The PDK used here is IHP SG13G2 with a modified .lib file: the timing, capacitance and power values were changed, while the .lef, .gds and wire RC files are unchanged. All results below are for the modified .lib, and differ from what the original PDK gives.

$ cat src/rtl/event_packetizer_pkg.sv
// Shared packet definitions for the event packetizer: packet type codes,
// default field layout and the packet width derivation.
package event_packetizer_pkg;

    // Packet type field values (MSB of every packet)
    localparam logic PKT_EVENT = 1'b0;
    localparam logic PKT_WRAP  = 1'b1;

    // Default geometry, matching the top-level parameter defaults
    localparam int DEF_GRP_ADD = 2;
    localparam int DEF_PIX_ADD = 2;
    localparam int DEF_TS_W    = 16;

    // Field view of a packet at the default geometry, MSB to LSB
    typedef struct packed {
        logic                                 pkt_type;
        logic                                 polarity;
        logic [DEF_GRP_ADD+DEF_PIX_ADD-1:0]   x;
        logic [DEF_GRP_ADD+DEF_PIX_ADD-1:0]   y;
        logic [DEF_TS_W-1:0]                  ts;
    } pkt_fields_t;

    // Packet width: type + polarity + full x/y addresses + timestamp
    function automatic int pkt_width(input int grp_add, input int pix_add, input int ts_w);
        return 2 + 2 * (grp_add + pix_add) + ts_w;
    endfunction

endpackage

$ cat src/rtl/event_packetizer_fifo.sv
// Two-write / one-read show-ahead FIFO. Port 0 is written before port 1,
// so a same-cycle port-0 entry is older. Head, valid and occupancy are
// registered; the free count includes a same-cycle pop so the writer can
// refill a full FIFO in the cycle it drains.
module event_fifo
    import event_packetizer_pkg::*;
#(
    parameter  int W     = 14,
    parameter  int DEPTH = 8,
    localparam int AW    = $clog2(DEPTH),
    localparam int CW    = AW + 1
) (
    input  logic          clk_i,
    input  logic          reset_i,
    input  logic          wr0_en_i,
    input  logic [W-1:0]  wr0_data_i,
    input  logic          wr1_en_i,
    input  logic [W-1:0]  wr1_data_i,
    input  logic          rd_en_i,
    output logic [W-1:0]  head_o,
    output logic          head_valid_o,
    output logic [CW-1:0] fill_o,
    output logic [CW-1:0] fill_next_o,
    output logic [CW-1:0] free_o
);

    logic [W-1:0]  mem_q [DEPTH];
    logic [W-1:0]  mem_d [DEPTH];
    logic [AW-1:0] wr_ptr_q, wr_ptr_d;
    logic [AW-1:0] rd_ptr_q, rd_ptr_d;
    logic [AW-1:0] wr1_idx_s;
    logic [CW-1:0] fill_q, fill_d;
    logic [W-1:0]  head_q, head_d;
    logic          head_valid_q, head_valid_d;
    logic          rd_fire_s;

    // Next-state: storage update, pointer advance and registered head lookahead
    always_comb begin
        rd_fire_s = rd_en_i & head_valid_q;
        wr1_idx_s = wr_ptr_q + AW'(wr0_en_i);
        for (int i = 0; i < DEPTH; i++) begin
            mem_d[i] = (wr0_en_i && (wr_ptr_q  == AW'(i))) ? wr0_data_i :
                       (wr1_en_i && (wr1_idx_s == AW'(i))) ? wr1_data_i :
                                                             mem_q[i];
        end
        wr_ptr_d     = wr_ptr_q + AW'(wr0_en_i) + AW'(wr1_en_i);
        rd_ptr_d     = rd_ptr_q + AW'(rd_fire_s);
        fill_d       = fill_q + CW'(wr0_en_i) + CW'(wr1_en_i) - CW'(rd_fire_s);
        head_valid_d = (fill_d != CW'(0));
        head_d       = head_valid_d ? mem_d[rd_ptr_d] : W'(0);
        free_o       = CW'(DEPTH) - fill_q + CW'(rd_fire_s);
        fill_next_o  = fill_d;
    end

    // Control state with synchronous active-low reset
    always_ff @(posedge clk_i) begin
        if (!reset_i) begin
            wr_ptr_q     <= AW'(0);
            rd_ptr_q     <= AW'(0);
            fill_q       <= CW'(0);
            head_q       <= W'(0);
            head_valid_q <= 1'b0;
        end else begin
            wr_ptr_q     <= wr_ptr_d;
            rd_ptr_q     <= rd_ptr_d;
            fill_q       <= fill_d;
            head_q       <= head_d;
            head_valid_q <= head_valid_d;
        end
    end

    // Packet storage; contents are only observed through valid pointers
    always_ff @(posedge clk_i) begin
        for (int i = 0; i < DEPTH; i++) begin
            mem_q[i] <= mem_d[i];
        end
    end

    assign head_o       = head_q;
    assign head_valid_o = head_valid_q;
    assign fill_o       = fill_q;

endmodule

$ cat src/rtl/event_packetizer.sv
// Event packetizer: stamps granted pixel addresses with a free-running
// timestamp, inserts timestamp-wrap markers, buffers packets in a small
// FIFO, raises backpressure and accounts for every lost event or marker.
module event_packetizer
    import event_packetizer_pkg::*;
#(
    parameter  int GRP_ADD    = 2,
    parameter  int PIX_ADD    = 2,
    parameter  int TS_W       = 16,
    parameter  int FIFO_DEPTH = 8,
    parameter  int AFULL_TH   = 2,
    localparam int PKT_W      = pkt_width(GRP_ADD, PIX_ADD, TS_W),
    localparam int FW         = $clog2(FIFO_DEPTH) + 1
) (
    input  logic               clk_i,
    input  logic               reset_i,
    input  logic               tick_i,
    input  logic               evt_valid_i,
    input  logic [GRP_ADD-1:0] grp_x_i,
    input  logic [GRP_ADD-1:0] grp_y_i,
    input  logic [PIX_ADD-1:0] pix_x_i,
    input  logic [PIX_ADD-1:0] pix_y_i,
    input  logic               polarity_i,
    output logic [PKT_W-1:0]   pkt_o,
    output logic               pkt_valid_o,
    input  logic               pkt_ready_i,
    output logic               hold_o,
    output logic [FW-1:0]      fill_o,
    output logic [7:0]         drop_cnt_o,
    output logic               ts_lost_o
);

    logic [TS_W-1:0]  ts_q, ts_d;
    logic [7:0]       drop_cnt_q, drop_cnt_d;
    logic             ts_lost_q, ts_lost_d;
    logic             hold_q, hold_d;

    logic             wrap_req_s;
    logic             wr_wrap_s, wr_evt_s;
    logic             drop_evt_s, drop_wrap_s;
    logic [PKT_W-1:0] evt_pkt_s, wrap_pkt_s;
    logic [FW-1:0]    free_s, fill_next_s;
    logic             rd_en_s;

    // Timestamp, packet composition, space allocation and drop accounting
    always_comb begin
        wrap_req_s  = tick_i & (ts_q == {TS_W{1'b1}});
        ts_d        = tick_i ? (ts_q + TS_W'(1)) : ts_q;

        evt_pkt_s   = {PKT_EVENT, polarity_i, grp_x_i, pix_x_i, grp_y_i, pix_y_i, ts_q};
        wrap_pkt_s  = {PKT_WRAP, (PKT_W-1)'(0)};

        rd_en_s     = pkt_valid_o & pkt_ready_i;

        // The marker claims space first; the event needs a slot beyond it
        wr_wrap_s   = wrap_req_s & (free_s >= FW'(1));
        wr_evt_s    = evt_valid_i & (free_s >= (FW'(1) + FW'(wrap_req_s)));
        drop_wrap_s = wrap_req_s & ~wr_wrap_s;
        drop_evt_s  = evt_valid_i & ~wr_evt_s;

        if (drop_evt_s && (drop_cnt_q != 8'hFF)) begin
            drop_cnt_d = drop_cnt_q + 8'd1;
        end else begin
            drop_cnt_d = drop_cnt_q;
        end

        ts_lost_d = ts_lost_q | drop_wrap_s;

        // Backpressure reflects the space left after this cycle's traffic
        hold_d = ((FW'(FIFO_DEPTH) - fill_next_s) <= FW'(AFULL_TH));
    end

    // Counter and status registers with synchronous active-low reset
    always_ff @(posedge clk_i) begin
        if (!reset_i) begin
            ts_q       <= TS_W'(0);
            drop_cnt_q <= 8'd0;
            ts_lost_q  <= 1'b0;
            hold_q     <= 1'b0;
        end else begin
            ts_q       <= ts_d;
            drop_cnt_q <= drop_cnt_d;
            ts_lost_q  <= ts_lost_d;
            hold_q     <= hold_d;
        end
    end

    event_fifo #(
        .W     (PKT_W),
        .DEPTH (FIFO_DEPTH)
    ) u_fifo (
        .clk_i        (clk_i),
        .reset_i      (reset_i),
        .wr0_en_i     (wr_wrap_s),
        .wr0_data_i   (wrap_pkt_s),
        .wr1_en_i     (wr_evt_s),
        .wr1_data_i   (evt_pkt_s),
        .rd_en_i      (rd_en_s),
        .head_o       (pkt_o),
        .head_valid_o (pkt_valid_o),
        .fill_o       (fill_o),
        .fill_next_o  (fill_next_s),
        .free_o       (free_s)
    );

    assign hold_o     = hold_q;
    assign drop_cnt_o = drop_cnt_q;
    assign ts_lost_o  = ts_lost_q;

endmodule
$ cat config.mk
export PLATFORM = ihp-sg13g2
export DESIGN_NAME = event_packetizer
export DESIGN_NICKNAME = d
export VERILOG_FILES = /design/src/rtl/event_packetizer_pkg.sv /design/src/rtl/event_packetizer_fifo.sv /design/src/rtl/event_packetizer.sv
export SDC_FILE = /design/constraint.sdc
export NUM_CORES = 1
export LEC_CHECK = 0
export BUFFER_PORTS_ARGS = -buffer_cell sg13g2_buf_2
export CAP_MARGIN = 20
export CORE_UTILIZATION = 65
export CTS_CLUSTER_DIAMETER = 60
export DETAILED_ROUTE_END_ITERATION = 10
export LIB_FILES = /design/modified/sg13g2_stdcell_typ_1p20V_25C.lib
export PLACE_DENSITY = 0.91
export RECOVER_POWER = 100
export SLEW_MARGIN = 10
export SYNTH_ARGS = -nofsm -noshare
export SYNTH_HDL_FRONTEND = slang
export SYNTH_SLANG_ARGS = --single-unit
$ cat constraint.sdc
create_clock -name clk_i -period 2.77 [get_ports clk_i]
set_input_delay 0.277 -clock clk_i [delete_from_list [all_inputs] [get_ports clk_i]]
set_output_delay 0.277 -clock clk_i [all_outputs]
set_load 0.01 [all_outputs]
$ cat ihp-sg13g2_excerpts/config.mk
# From ihp-sg13g2/config.mk (excerpt)
# A value set with ?= is a default, which the design's own settings replace.
export DONT_USE_CELLS += \
sg13g2_lgcp_1 \
sg13g2_sighold \
sg13g2_slgcp_1 \
sg13g2_dfrbp_2
export MIN_ROUTING_LAYER    ?= Metal2
export MAX_ROUTING_LAYER    ?= Metal5
$ cat ihp-sg13g2_excerpts/tech.lef
# From ihp-sg13g2/lef/sg13g2_tech.lef (excerpt)
LAYER Metal1
  TYPE ROUTING ;
  DIRECTION HORIZONTAL ;
  PITCH 0.42 ;
  WIDTH 0.16 ;
END Metal1
LAYER Metal2
  TYPE ROUTING ;
  DIRECTION VERTICAL ;
  PITCH 0.48 ;
  WIDTH 0.20 ;
END Metal2
LAYER Metal3
  TYPE ROUTING ;
  DIRECTION HORIZONTAL ;
  PITCH 0.42 ;
  WIDTH 0.20 ;
END Metal3
LAYER Metal4
  TYPE ROUTING ;
  DIRECTION VERTICAL ;
  PITCH 0.48 ;
  WIDTH 0.20 ;
END Metal4
LAYER Metal5
  TYPE ROUTING ;
  DIRECTION HORIZONTAL ;
  PITCH 0.42 ;
  WIDTH 0.20 ;
END Metal5
# From ihp-sg13g2/lef/sg13g2_stdcell.lef (excerpt)
SITE CoreSite
  CLASS CORE ;
  SIZE 0.48 BY 3.78 ;
END CoreSite
$ cat ihp-sg13g2_excerpts/setRC.tcl
# From ihp-sg13g2/setRC.tcl (excerpt)
# kohm/um and pF/um, for estimates until the routed wires are extracted.
set_layer_rc -layer Metal2 -resistance 2.53519E-03 -capacitance 1.69121E-04
set_layer_rc -layer Metal3 -resistance 1.54329E-03 -capacitance 1.82832E-04
set_layer_rc -layer Metal4 -resistance 6.31424E-04 -capacitance 1.66454E-04
set_layer_rc -layer Metal5 -resistance 6.84051E-04 -capacitance 8.57431E-05
set_wire_rc -signal -resistance 2.07259E-03 -capacitance 1.73072E-04
set_wire_rc -clock -resistance 2.48603E-03 -capacitance 1.44812E-04
$ cat ihp-sg13g2_excerpts/modified/cells.lib
/* Modified .lib (not the original IHP SG13G2 values) */
/* Excerpt of the modified library that the flow read. Cells: for some kinds of gate, the type with
   the most total area after synthesis of run 1. Some cells of the worst setup path after layout of
   run 1 are included. Delay tables are given for some arcs of that path, cut to the rows and
   columns near its slews and loads. Of an arc's conditions, only those that set its delay on the
   path are kept. Further tables are examples, with their first few index points only. Other cells,
   attributes and tables are omitted. */
/* /design/modified/sg13g2_stdcell_typ_1p20V_25C.lib (modified) */
library (sg13g2_stdcell_typ_1p20V_25C) {
  delay_model : table_lookup;
  capacitive_load_unit (1,pf);
  leakage_power_unit : "1pW";
  time_unit : "1ns";
  voltage_unit : "1V";
  nom_voltage : 1.2;
  power_lut_template (POWER_7x7ds1) {
    variable_1 : input_transition_time;
    variable_2 : total_output_net_capacitance;
  }
  lu_table_template (TIMING_DELAY_7x7ds1) {
    variable_1 : input_net_transition;
    variable_2 : total_output_net_capacitance;
  }
  power_lut_template (passive_POWER_7x1ds1) {
    variable_1 : input_transition_time;
  }
  cell (sg13g2_a21oi_1) {
    area : 9.072;
    pin (Y) {
      direction : "output";
      function : "!((A1*A2)+B1)";
      max_capacitance : 0.3;
      timing () {
        related_pin : "A2";
        timing_sense : negative_unate;
        timing_type : combinational;
        cell_rise (TIMING_DELAY_7x7ds1) {
          index_1 ("0.174, 0.3294, 0.6408");
          index_2 ("0.039, 0.0648, 0.108");
          values ( \
            "0.250738, 0.361389, 0.546436", \
            "0.291431, 0.404258, 0.58971", \
            "0.360832, 0.484334, 0.676438" \
          );
        }
      }
    }
    pin (A1) {
      direction : "input";
      capacitance : 0.00244128;
    }
    pin (A2) {
      direction : "input";
      capacitance : 0.00247009;
    }
    pin (B1) {
      direction : "input";
      capacitance : 0.00233141;
    }
  }
  cell (sg13g2_a221oi_1) {
    area : 14.5152;
    cell_leakage_power : 192.584;
    pin (Y) {
      direction : "output";
      function : "!((A1*A2)+(B1*B2)+C1)";
      max_capacitance : 0.3;
    }
    pin (A1) {
      direction : "input";
      capacitance : 0.00240291;
    }
    pin (A2) {
      direction : "input";
      capacitance : 0.002432;
    }
    pin (B1) {
      direction : "input";
      capacitance : 0.00236887;
    }
    pin (B2) {
      direction : "input";
      capacitance : 0.00244668;
    }
    pin (C1) {
      direction : "input";
      capacitance : 0.00231328;
    }
  }
  cell (sg13g2_and2_1) {
    area : 9.072;
    cell_leakage_power : 251.826;
    pin (X) {
      direction : "output";
      function : "(A*B)";
      max_capacitance : 0.3;
      internal_power () {
        related_pin : "B";
        rise_power (POWER_7x7ds1) {
          index_1 ("0.0186, 0.0966, 0.174");
          index_2 ("0.001, 0.0234");
          values ( \
            "0.0061981, 0.00651733", \
            "0.00600255, 0.00628832", \
            "0.00596693, 0.00620514" \
          );
        }
      }
    }
    pin (A) {
      direction : "input";
      capacitance : 0.00195777;
    }
    pin (B) {
      direction : "input";
      capacitance : 0.00195281;
    }
  }
  cell (sg13g2_and4_1) {
    area : 14.5152;
    pin (X) {
      direction : "output";
      function : "(A*B*C*D)";
      max_capacitance : 0.3;
      timing () {
        related_pin : "B";
        timing_sense : positive_unate;
        timing_type : combinational;
        cell_rise (TIMING_DELAY_7x7ds1) {
          index_1 ("0.0186, 0.0966, 0.174");
          index_2 ("0.0234, 0.039, 0.0648");
          values ( \
            "0.217121, 0.263436, 0.338258", \
            "0.247761, 0.294562, 0.369337", \
            "0.273486, 0.320477, 0.395415" \
          );
        }
      }
    }
    pin (A) {
      direction : "input";
      capacitance : 0.00182472;
    }
    pin (B) {
      direction : "input";
      capacitance : 0.00192176;
    }
    pin (C) {
      direction : "input";
      capacitance : 0.00191822;
    }
    pin (D) {
      direction : "input";
      capacitance : 0.00192435;
    }
  }
  cell (sg13g2_buf_1) {
    area : 7.2576;
    cell_leakage_power : 111.42;
    pin (X) {
      direction : "output";
      function : "A";
      max_capacitance : 0.3;
      timing () {
        related_pin : "A";
        timing_sense : positive_unate;
        timing_type : combinational;
        cell_rise (TIMING_DELAY_7x7ds1) {
          index_1 ("0.0966, 0.174, 0.3294");
          index_2 ("0.039, 0.0648");
          values ( \
            "0.142727, 0.195871", \
            "0.158614, 0.211846", \
            "0.182178, 0.23517" \
          );
        }
      }
    }
    pin (A) {
      direction : "input";
      capacitance : 0.00174281;
    }
  }
  cell (sg13g2_dfrbpq_1) {
    area : 48.9888;
    cell_leakage_power : 673.881;
    pin (Q) {
      direction : "output";
      function : "IQ";
      max_capacitance : 0.3;
      timing () {
        related_pin : "CLK";
        timing_sense : non_unate;
        timing_type : rising_edge;
        cell_rise (TIMING_DELAY_7x7ds1) {
          index_1 ("0.0186, 0.0966");
          index_2 ("0.001, 0.0234");
          values ( \
            "0.179759, 0.254789", \
            "0.222965, 0.298657" \
          );
        }
      }
    }
    pin (CLK) {
      direction : "input";
      capacitance : 0.00207726;
      internal_power () {
        rise_power (passive_POWER_7x1ds1) {
          index_1 ("0.0186, 0.0966");
          values ( \
            "0.00961072, 0.00927463" \
          );
        }
      }
    }
    pin (D) {
      direction : "input";
      capacitance : 0.00106471;
    }
    pin (RESET_B) {
      direction : "input";
      capacitance : 0.00381499;
    }
    ff (IQ,IQN) {
      clear : "RESET_B'";
      clocked_on : "CLK";
      next_state : "D";
    }
  }
  cell (sg13g2_inv_1) {
    area : 5.4432;
    cell_leakage_power : 80.6441;
    pin (Y) {
      direction : "output";
      function : "!(A)";
      max_capacitance : 0.3;
      timing () {
        related_pin : "A";
        timing_sense : negative_unate;
        timing_type : combinational;
        cell_rise (TIMING_DELAY_7x7ds1) {
          index_1 ("0.0186, 0.0966");
          index_2 ("0.001, 0.0234, 0.039");
          values ( \
            "0.0166574, 0.0687665, 0.103791", \
            "0.0322651, 0.103177, 0.139597" \
          );
        }
      }
    }
    pin (A) {
      direction : "input";
      capacitance : 0.00223661;
    }
  }
  cell (sg13g2_mux2_1) {
    area : 18.144;
    cell_leakage_power : 300.534;
    pin (X) {
      direction : "output";
      function : "(!S*A0)+(S*A1)";
      max_capacitance : 0.3;
      timing () {
        related_pin : "S";
        timing_sense : negative_unate;
        timing_type : combinational;
        when : "(A0 * !A1)";
        cell_fall (TIMING_DELAY_7x7ds1) {
          index_1 ("0.0186, 0.0966, 0.174, 0.3294");
          index_2 ("0.001, 0.0234, 0.039");
          values ( \
            "0.127518, 0.188309, 0.221546", \
            "0.158233, 0.218957, 0.252306", \
            "0.177805, 0.238421, 0.271907", \
            "0.205879, 0.266582, 0.299976" \
          );
        }
      }
      internal_power () {
        related_pin : "S";
        rise_power (POWER_7x7ds1) {
          index_1 ("0.0186, 0.0966");
          index_2 ("0.001, 0.0234");
          values ( \
            "0.00925831, 0.00964652", \
            "0.00916514, 0.00953366" \
          );
        }
      }
    }
    pin (A0) {
      direction : "input";
      capacitance : 0.00236347;
    }
    pin (A1) {
      direction : "input";
      capacitance : 0.00245192;
    }
    pin (S) {
      direction : "input";
      capacitance : 0.00429276;
    }
  }
  cell (sg13g2_nand2_1) {
    area : 7.2576;
    cell_leakage_power : 91.8075;
    pin (Y) {
      direction : "output";
      function : "!(A*B)";
      max_capacitance : 0.3;
    }
    pin (A) {
      direction : "input";
      capacitance : 0.00282821;
    }
    pin (B) {
      direction : "input";
      capacitance : 0.00291856;
    }
  }
  cell (sg13g2_nand4_1) {
    area : 10.8864;
    pin (Y) {
      direction : "output";
      function : "!(A*B*C*D)";
      max_capacitance : 0.3;
      timing () {
        related_pin : "D";
        timing_sense : negative_unate;
        timing_type : combinational;
        cell_fall (TIMING_DELAY_7x7ds1) {
          index_1 ("0.0966, 0.174, 0.3294");
          index_2 ("0.001, 0.0234");
          values ( \
            "0.138168, 0.368281", \
            "0.160655, 0.398064", \
            "0.193662, 0.449599" \
          );
        }
      }
    }
    pin (A) {
      direction : "input";
      capacitance : 0.00281361;
    }
    pin (B) {
      direction : "input";
      capacitance : 0.00295013;
    }
    pin (C) {
      direction : "input";
      capacitance : 0.00296849;
    }
    pin (D) {
      direction : "input";
      capacitance : 0.00293935;
    }
  }
  cell (sg13g2_nor4_1) {
    area : 10.8864;
    pin (Y) {
      direction : "output";
      function : "!(A+B+C+D)";
      max_capacitance : 0.3;
      timing () {
        related_pin : "D";
        timing_sense : negative_unate;
        timing_type : combinational;
        cell_fall (TIMING_DELAY_7x7ds1) {
          index_1 ("0.0186, 0.0966, 0.174");
          index_2 ("0.001, 0.0234, 0.039");
          values ( \
            "0.0244351, 0.0736646, 0.106925", \
            "0.0490971, 0.118592, 0.154473", \
            "0.0621554, 0.152422, 0.194308" \
          );
        }
      }
    }
    pin (A) {
      direction : "input";
      capacitance : 0.00215046;
    }
    pin (B) {
      direction : "input";
      capacitance : 0.00216216;
    }
    pin (C) {
      direction : "input";
      capacitance : 0.00214008;
    }
    pin (D) {
      direction : "input";
      capacitance : 0.00203946;
    }
  }
  cell (sg13g2_nor4_2) {
    area : 21.7728;
    cell_leakage_power : 205.521;
    pin (Y) {
      direction : "output";
      function : "!(A+B+C+D)";
      max_capacitance : 0.6;
    }
    pin (A) {
      direction : "input";
      capacitance : 0.00414639;
    }
    pin (B) {
      direction : "input";
      capacitance : 0.00411636;
    }
    pin (C) {
      direction : "input";
      capacitance : 0.00408388;
    }
    pin (D) {
      direction : "input";
      capacitance : 0.00398446;
    }
  }
  cell (sg13g2_o21ai_1) {
    area : 9.072;
    cell_leakage_power : 131.706;
    pin (Y) {
      direction : "output";
      function : "!((A1+A2)*B1)";
      max_capacitance : 0.3;
      timing () {
        related_pin : "A1";
        timing_sense : negative_unate;
        timing_type : combinational;
        cell_rise (TIMING_DELAY_7x7ds1) {
          index_1 ("0.0186, 0.0966, 0.174");
          index_2 ("0.001, 0.0234");
          values ( \
            "0.0681783, 0.2281", \
            "0.0972553, 0.261153", \
            "0.116162, 0.28944" \
          );
        }
      }
    }
    pin (A1) {
      direction : "input";
      capacitance : 0.00249495;
    }
    pin (A2) {
      direction : "input";
      capacitance : 0.00247204;
    }
    pin (B1) {
      direction : "input";
      capacitance : 0.00237513;
    }
  }
  cell (sg13g2_or2_1) {
    area : 9.072;
    cell_leakage_power : 243.577;
    pin (X) {
      direction : "output";
      function : "(A+B)";
      max_capacitance : 0.3;
      timing () {
        related_pin : "A";
        timing_sense : positive_unate;
        timing_type : combinational;
        cell_rise (TIMING_DELAY_7x7ds1) {
          index_1 ("0.0186, 0.0966");
          index_2 ("0.001, 0.0234");
          values ( \
            "0.069331, 0.150479", \
            "0.115042, 0.196834" \
          );
        }
      }
    }
    pin (A) {
      direction : "input";
      capacitance : 0.00234531;
    }
    pin (B) {
      direction : "input";
      capacitance : 0.00218226;
    }
  }
  cell (sg13g2_tiehi) {
    area : 7.2576;
    cell_leakage_power : 107.422;
    pin (L_HI) {
      direction : "output";
      function : "1";
    }
  }
  cell (sg13g2_xnor2_1) {
    area : 14.5152;
    cell_leakage_power : 206.453;
    pin (Y) {
      direction : "output";
      function : "!(A^B)";
      max_capacitance : 0.3;
      timing () {
        related_pin : "A";
        timing_sense : non_unate;
        timing_type : combinational;
        cell_rise (TIMING_DELAY_7x7ds1) {
          index_1 ("0.0186, 0.0966");
          index_2 ("0.001, 0.0234, 0.039");
          values ( \
            "0.0402531, 0.137947, 0.204497", \
            "0.060634, 0.161751, 0.22857" \
          );
        }
      }
    }
    pin (A) {
      direction : "input";
      capacitance : 0.00466609;
    }
    pin (B) {
      direction : "input";
      capacitance : 0.0042233;
    }
  }
}
The following results are with the modified .lib, not the original.
; ---- The excerpt's cells in the synthesized netlist of run 1
[synth_cell_usage]
columns = lib_cell, count, area_um2
row1 = dfrbpq_1, 271, 13276.0
row2 = mux2_1, 180, 3265.9
row3 = and2_1, 166, 1506.0
row4 = a221oi_1, 92, 1335.4
row5 = nor4_2, 25, 544.3
row6 = buf_1, 67, 486.3
row7 = nand2_1, 57, 413.7
row8 = xnor2_1, 26, 377.4
row9 = o21ai_1, 38, 344.7
row10 = a21oi_1, 16, 145.2
row11 = inv_1, 22, 119.8
row12 = and4_1, 5, 72.6
row13 = nand4_1, 6, 65.3
row14 = nor4_1, 6, 65.3
row15 = or2_1, 3, 27.2
row16 = tiehi, 1, 7.3
row17 = other types (19), 301, 3565.0
row18 = total, 1282, 25617.2

; ---- Slew, load and delay along the final worst setup path of run 1
; Extracted parasitics: loads include the wires, and delays are computed at the effective capacitance, not at the whole load.
[layout_launch]
kind = reg2reg
launch_clock_arrival_ns = 0.1977
[layout_path_arcs]
columns = lib_cell, pins, edges, wire_delay_in_ns, input_slew_ns, output_load_pF, cell_delay_ns
row1 = dfrbpq_1, CLK -> Q, rise -> rise, 0.0000, 0.0170, 0.0217, 0.2481
row2 = and4_1, B -> X, rise -> rise, 0.0003, 0.1094, 0.0274, 0.2636
row3 = nand4_1, D -> Y, rise -> fall, 0.0005, 0.1324, 0.0167, 0.3121
row4 = nor4_1, D -> Y, fall -> rise, 0.0003, 0.2763, 0.0114, 0.2603
row5 = nand4_1, B -> Y, rise -> fall, 0.0001, 0.2633, 0.0076, 0.2459
row6 = a21oi_1, A2 -> Y, fall -> rise, 0.0001, 0.1807, 0.0396, 0.2545
row7 = buf_1, A -> X, rise -> rise, 0.0003, 0.2567, 0.0627, 0.2186
row8 = buf_1, A -> X, rise -> rise, 0.0026, 0.1924, 0.0548, 0.1933
row9 = mux2_1, S -> X, rise -> fall, 0.0004, 0.1688, 0.0082, 0.1960
row10 = a221oi_1, B2 -> Y, fall -> rise, 0.0001, 0.0457, 0.0084, 0.1356
row11 = nor4_1, D -> Y, rise -> fall, 0.0001, 0.1247, 0.0042, 0.0649
[layout_path_end]
arrival_ns = 2.5954
t_required_ns = 2.8255
setup_slack_ns = 0.2300

The following results are with the modified .lib, not the original.
==> results of run 1 <==
[synth_stat cells, drive strengths merged]
cell    number
a21o        26
a21oi       16
a221oi      92
a22oi        8
and2       166
and3         3
and4         5
buf        144
dfrbpq     271
inv         22
mux2       207
nand2       59
nand2b       3
nand3       34
nand3b       1
nand4        6
nor2        58
nor2b       48
nor3         4
nor4        31
o21ai       38
or2          4
tiehi        1
xnor2       26
xor2         9
[flip-flops by register name, summed over array words and instances, names as in the netlist]
signal and count:
drop_cnt_o 8, hold_o 1, ts_lost_o 1, ts_q 16
u_fifo.fill_o 4, u_fifo.head_o 26, u_fifo.head_valid_o 1, u_fifo.mem_q 208
u_fifo.rd_ptr_q 3, u_fifo.wr_ptr_q 3
[stage by stage]
| step | power [mW] | util (%) | instance area [um^2] |
|---|---|---|---|
| final | 9.14 | 75.2 | 29300 |
| after global routing | 9.46 | 75.2 | 29300 |
| after CTS | 9.18 | 75.9 | 29600 |
| after detailed placement | 6.86 | 70.6 | 27500 |
| after global placement | 6.79 | 70.6 | 27500 |
| after floorplan | 6.45 | - | 27600 |
[metal layers]
metal	GRT usage, %	vias to the layer above
Metal1	-	5175
Metal2	31.2	4941
Metal3	18.8	461
Metal4	0.646	23
Metal5	0.127	-
[power groups by stage]
stage                     combinational (mW)  clock [mW]  sequential (mW)
after global routing                    1.53        2.45             5.48
after global placement                  1.34           0             5.45
after detailed placement                1.39           0             5.47
after CTS                               1.40        2.32             5.45
after floorplan                         1.02           0             5.44
final                                   1.38        2.31             5.45
[worst max-delay path, delay by kind of cell, from the launching register on]
family	cells	cell delay [ns]
buf+inv	2	0.41
mux	1	0.20
flops	1	0.25
simple gates	5	1.14
compound gates	2	0.39
[layout by cell type, fill, tap and decap left out]
cell	Yosys	routed
nor4_1	6	21
nand2_1	57	57
a21o_1	26	26
nand2_2	2	2
a221oi_1	92	92
and2_1	166	166
buf_1	67	184
nand3_1	34	34
or2_2	1	1
o21ai_1	38	38
buf_2	33	15
inv_4	0	1
or2_1	3	3
buf_8	10	10
a22oi_1	8	8
xor2_1	9	9
nand2b_1	3	3
mux2_2	27	27
nand4_1	6	6
inv_1	22	24
nor3_2	1	1
tiehi	1	271
nor2_2	2	2
nor2_1	56	56
mux2_1	180	180
buf_16	4	40
nand3b_1	1	1
a21oi_1	16	16
and4_1	5	5
nor4_2	25	10
and3_1	3	3
nor3_1	3	3
dfrbpq_1	271	271
xnor2_1	26	26
nor2b_1	48	48
[how the worst min path moves through the flow]
stage                                    start              endpoint  slack, ns  cells past startpoint
after floorplan           u_fifo.mem_q[0][103]  u_fifo.mem_q[0][103]       0.27                      2
after global placement    u_fifo.mem_q[0][103]  u_fifo.mem_q[0][103]       0.28                      2
after detailed placement  u_fifo.mem_q[0][103]  u_fifo.mem_q[0][103]       0.29                      2
after CTS                              reset_i      u_fifo.fill_o[2]       0.22                      2
after global routing                   reset_i      u_fifo.fill_o[2]       0.22                      2
final                                  reset_i      u_fifo.fill_o[2]       0.24                      2
[layout make-up]
| class | count | share of cell area, % |
|---|---|---|
| sequential | 271 | 45.3 |
| multi-input combinational | 844 | 35.5 |
| inverter | 22 | 0.408 |
| tie | 271 | 6.71 |
| clock buffer | 50 | 6.99 |
| timing repair buffer | 199 | 5.02 |
| clock inverter | 3 | 0.0743 |
[cell families after synthesis]
family	after synthesis
simple gates	422
flops	271
mux	207
compound gates	180
buf+inv	166
xor+xnor	35
other cells	1
==> summary.md, run 1 <==
| Metric | Value |
|---|---|
| Filler cell count | 1538 |
| 1st-pass router iterations | 5 |
| Die height | 234 um |
| Cell Chain, Critical Path | and4_1 > nand4_1 > nor4_1 > nand4_1 > a21oi_1 > buf_1 > buf_1 > mux2_1 > a221oi_1 > nor4_1 |
| Ports | 55 |
| XOR/XNOR Fraction of Synth Area | 1.98% |
| Detailed Place HPWL | 37800 um |
| Largest net degree at the start of global routing | 9 |
| Routed len/inst | 30.7 um |
| Worst r2r dst | u_fifo.head_o[7] |
| Slew Limit Headroom | 76.0% |
| Share of cells above drive strength 1 | 6.57% |
| Cell taking the most area after synthesis | dfrbpq_1 |
| Worst EP required | 2.83 ns |
| Worst Setup End Kind | register |
| Core Rows | 52 |
| Max VDD drop | 0.00950 V |
| Max-slew violations | 0 |
| Cell Area, Synth | 25600 um^2 |
| Pins over their fanout limit | 0 |
| Max clock buf depth | 3 |
| Tot GR Track Use | 12.3% |
| Crit-path max FO | 8 |
| CP max stage cell | nand4_1 |
| Yosys reg bits | 271 |
| Synth warnings | 1 |
| Die X | 234 um |
| Switching Share | 20.5% |
| Setup repair bufs after CTS | 0 |
| Core area | 39000 um^2 |
| Compound-Gate Fraction of Synth Area | 8.75% |
| Global-route wire length before repair | 78700 um |
| Routed Antenna Nets | 0 |
| Total detailed-routing wirelength | 50900 um |
| GRT overflow | 0 |
| FF+latch area | 13300 um^2 |
| CTS tree | built |
| Hold_buf cts | 0 |
| Reg2Reg Setup Slack | 0.23 ns |
| Max Used Layer | Metal5 |
| Metal2 wire length | 25800 um |
| Sequential share of the synthesized area | 51.8% |
| Synth top area share | 51.8% |
| Ranking of synthesized cells by area | dfrbpq_1, mux2_1, and2_1 |
| Skew-Pair Late Insertion Delay | 0.20 ns |
| Fin Hold WS | 0.242 ns |
| Tap cells | 0 |
| Cells after Synth | 1282 |
| Sequential share of power | 59.6% |
| Hold crit path type | in -> reg |
| Final worst-path cycle share | 91.7% |
| Critical path destination | u_fifo.head_o[7] |
| Area of the multi-input gates | 10400 um^2 |
| Area growth syn-to-layout | 14.4% |
| Setup Viol. Count Final | 0 |
| LEAKAGE | 1280 nW |
| DR vias | 10.6k |
| Minimum clock period after layout | 2.54 ns |
| Vias in the first global route | 10.7k |
| Max_cap viols | 0 |
| Clock slew at reported path FFs | 0.02 ns |
| H-tree depth | 3 |
| # DRC | 0 |
| Largest family of logic cells by synthesized area | simple AND/OR/NAND/NOR gates |
| Combinational share of power | 15.1% |
| Worst Setup Path Type | reg -> reg |
| Critical path startpoint category | register |
| Clock Tree Root | buf_8 |
| Initial core utilization | 65.7% |
| Mapped Avg Cell Area | 20.0 um^2 |
| Number of distinct library cells after synthesis | 35 |
| Multiplexer share of the synthesized area | 14.9% |
| Worst Skew | 0.00511 ns |
| Cell Int Power | 7.27 mW |
| Max Freq | 394 MHz |
| Routability cong. | 0.470 |
| Worst EP arrival | 2.60 ns |
| Post_cts resized | 0 |
| Metal4 wire len | 3250 um |
| Switch Pwr | 1.87 mW |
| Final Non-Filler Cells | 1660 |
| Worst flop-to-flop path startpoint | ts_q[0] |
| Routed length on Metal3 | 21600 um |
| DP Worst Slack | 0.255 ns |
| Initial DRC Count | 951 |
| Crit path largest cell delay | 0.31 ns |
| Total negative slack | 0 ns |
| ANT cells | 0 |
| PwrDens | 312 nW/um^2 |
| Simple logic cell fraction of the synthesized area | 15.7% |
| IO buf count | 54 |
| Final Hold Fails | 0 |
| Die area | 54500 um^2 |
| CP Launch Point | ts_q[0] |
| Initial antenna violation count | 0 |
| Slew @ Worst Pin | 0.602 ns |
| Clock net sink count | 271 |
| Placed cell count | 1607 |
| R2R depth | 10 |
| Drt via density | 6.39 |
| Final setup margin | 0.230 ns |
| Clock network power share | 25.3% |
| RSZ-0062 raised after global routing | false |
| Final net count | 1667 |
| CTS Buf Count | 44 |
| Status | complete, no violations |
Note: power is estimated with default switching activity, not from simulation.
==> inputs of run 2 (changes only) <==
--- a/config.mk
+++ b/config.mk
@@ -11,7 +11,7 @@
 export CTS_CLUSTER_DIAMETER = 60
 export DETAILED_ROUTE_END_ITERATION = 10
 export LIB_FILES = /design/modified/sg13g2_stdcell_typ_1p20V_25C.lib
-export PLACE_DENSITY = 0.91
+export PLACE_DENSITY_LB_ADDON = 0.3
 export RECOVER_POWER = 100
 export SLEW_MARGIN = 10
 export SYNTH_ARGS = -nofsm -noshare
The following results are with the modified .lib, not the original.
==> summary.md, run 2 (synthesis results as in run 1) <==
| Metric | Value |
|---|---|
| Worst flop-to-flop path startpoint | ts_q[0] |
| Placed cell count | 1612 (+0.31%) |
| Clock slew at reported path FFs | 0.02 ns (about the same) |
| Skew-Pair Late Insertion Delay | 0.20 ns (about the same) |
| Total detailed-routing wirelength | 50100 um (-1.7%) |
| Worst Skew | 0.00813 ns (+0.00302 ns) |
| Die height | 234 um (unchanged) |
| Detailed Place HPWL | 37500 um (-0.89%) |
| GRT overflow | 0 (unchanged) |
| Drt via density | 6.27 (-1.9%) |
| Hold worst-path end | u_fifo.fill_o[2] |
| FF+latch area | 13300 um^2 (unchanged) |
| Reg2Reg Setup Slack | 0.24 ns (about the same) |
| PwrDens | 312 nW/um^2 (about the same) |
| HP Start | reset_i |
| Die X | 234 um (unchanged) |
| Global-route wire length before repair | 77300 um (-1.9%) |
| Share of cells above drive strength 1 | 6.05% (-0.51 points) |
| Combinational share of power | 15.2% (about the same) |
| Hold crit path type | in -> reg |
| Setup repair bufs after CTS | 0 (unchanged) |
| Initial antenna violation count | 0 (unchanged) |
| Cell Int Power | 7.26 mW (-0.16%) |
| Tap cells | 0 (unchanged) |
| Die area | 54500 um^2 (unchanged) |
| Setup Viol. Count Final | 0 (unchanged) |
| Commonest non-fill, non-tap cells in the layout | dfrbpq_1, tiehi, buf_1 |
| Core Rows | 52 (unchanged) |
| Switch Pwr | 1.88 mW (+0.28%) |
| Final worst-path cycle share | 91.2% (-0.45 points) |
| Worst Setup Path Type | reg -> reg |
| Max-slew violations | 0 (unchanged) |
| Hold_buf cts | 0 (unchanged) |
| Routability cong. | 0.474 (+0.79%) |
| RSZ-0062 raised after global routing | false |
| Max Freq | 396 MHz (+0.49%) |
| Placed cell area | 27500 um^2 (+0.15%) |
| Min-Delay Path Depth | 2 (unchanged) |
| Final Hold Fails | 0 (unchanged) |
| Switching Share | 20.5% (+0.071 points) |
| CTS tree | built |
| Area growth syn-to-layout | 14.3% (about the same) |
| Max_cap viols | 0 (unchanged) |
| Final net count | 1672 (+0.30%) |
| Vias in the first global route | 10.6k (-1.0%) |
| Largest net degree at the start of global routing | 9 (unchanged) |
| Worst EP arrival | 2.57 ns (-0.03 ns) |
| Routed Antenna Nets | 0 (unchanged) |
| Minimum clock period after layout | 2.53 ns (-0.0125 ns) |
| Slew @ Worst Pin | 0.589 ns (-0.0127 ns) |
| Total negative slack | 0 ns (unchanged) |
| Clock net sink count | 271 (unchanged) |
| Crit-path max FO | 8 (unchanged) |
| Final instance area | 29300 um^2 (about the same) |
| Post_cts resized | 0 (unchanged) |
| Tot GR Track Use | 12.1% (-0.22 points) |
| Core Util, Final | 75.2% (about the same) |
| CTS Buf Count | 44 (unchanged) |
| Core area | 39000 um^2 (unchanged) |
| Slew Limit Headroom | 76.5% (+0.51 points) |
| # DRC | 0 (unchanged) |
| ANT cells | 0 (unchanged) |
| 1st-pass router iterations | 4 (-1) |
| Clock Tree Root | buf_8 |
| Worst Setup End Kind | register |
| Final Non-Filler Cells | 1669 (+0.54%) |
| Status | complete, no violations |
| Critical path startpoint category | register |
| Most flops, register | u_fifo.mem_q |
| Ports | 55 (unchanged) |
| Max reg flops | 208 (unchanged) |
| Worst r2r dst | u_fifo.head_o[13] |
| Pins over their fanout limit | 0 (unchanged) |
| DR vias | 10.5k (-1.3%) |
| H-tree depth | 3 (unchanged) |
| Worst EP required | 2.82 ns (about the same) |
| IO buf count | 54 (unchanged) |
| Filler cell count | 1600 (+4.0%) |
| Max clock buf depth | 3 (unchanged) |
| LEAKAGE | 1260 nW (-1.8%) |
| Clock network power share | 25.2% (about the same) |
| Initial core utilization | 65.7% (unchanged) |
| Sequential share of power | 59.6% (about the same) |
| CP Launch Point | ts_q[0] |
| Area of the multi-input gates | 10300 um^2 (-0.63%) |
| Initial DRC Count | 824 (-13%) |
| R2R depth | 10 (unchanged) |
| Max VDD drop | 0.00669 V (-30%) |
| Routed len/inst | 30.0 um (-2.2%) |
run 2: power groups by stage:
stage | logic (mW) | clock network [mW] | registers, mW
2_1_floorplan | 1.02 | 0 | 5.44
3_3_place_gp | 1.37 | 0 | 5.45
4_1_cts | 1.43 | 2.31 | 5.45
5_1_grt | 1.54 | 2.46 | 5.47
6_report | 1.39 | 2.30 | 5.44
3_5_place_dp | 1.40 | 0 | 5.47
run 2: layer usage:
| metal | wire [um] | share of wire [%] | track usage [%] | vias to the layer above |
|---|---|---|---|---|
| Metal5 | 0 | 0 | 0 | - |
| Metal4 | 2300 | 4.6 | 0.543 | 0 |
| Metal3 | 21500 | 43 | 18.7 | 353 |
| Metal2 | 26200 | 52 | 30.5 | 4925 |
| Metal1 | - | - | - | 5182 |
run 2: metrics by stage:
| stage | setup slack [ns] | hold WS [ns] | power, mW |
|---|---|---|---|
| after floorplan | 1.03 | 0.269 | 6.45 |
| after global placement | 0.314 | 0.286 | 6.82 |
| after detailed placement | 0.327 | 0.299 | 6.87 |
| after CTS | 0.353 | 0.222 | 9.18 |
| after global routing | 0.0635 | 0.242 | 9.47 |
| final | 0.242 | 0.258 | 9.14 |
run 2: how the worst max path moves through the flow:
stage,to,slack (ns),cells after the start
finish,u_fifo.head_o[13],0.24,10
detailed placement,u_fifo.head_o[20],0.33,11
CTS,u_fifo.head_o[20],0.35,10
global route,u_fifo.head_o[10],0.06,9
global placement,u_fifo.head_o[20],0.31,11
floorplan,u_fifo.head_o[13],1.03,14
run 2: layout make-up:
type / instances / area share [%]
Clock buffer: 49 / 6.92
Multi-Input combinational cell: 844 / 35.3
Inverter: 22 / 0.409
Tie cell: 271 / 6.71
Sequential cell: 271 / 45.3
Timing Repair Buffer: 204 / 5.16
Clock inverter: 8 / 0.155
run 2: worst max-delay path: stages (launching register included):
cell and delay [ns]:
dfrbpq_1 0.25, and4_1 0.27, nand4_1 0.31, nor4_2 0.21
nand4_1 0.20, a21oi_1 0.30, buf_1 0.21, buf_1 0.16
mux2_1 0.19, a221oi_1 0.18, nor4_1 0.08
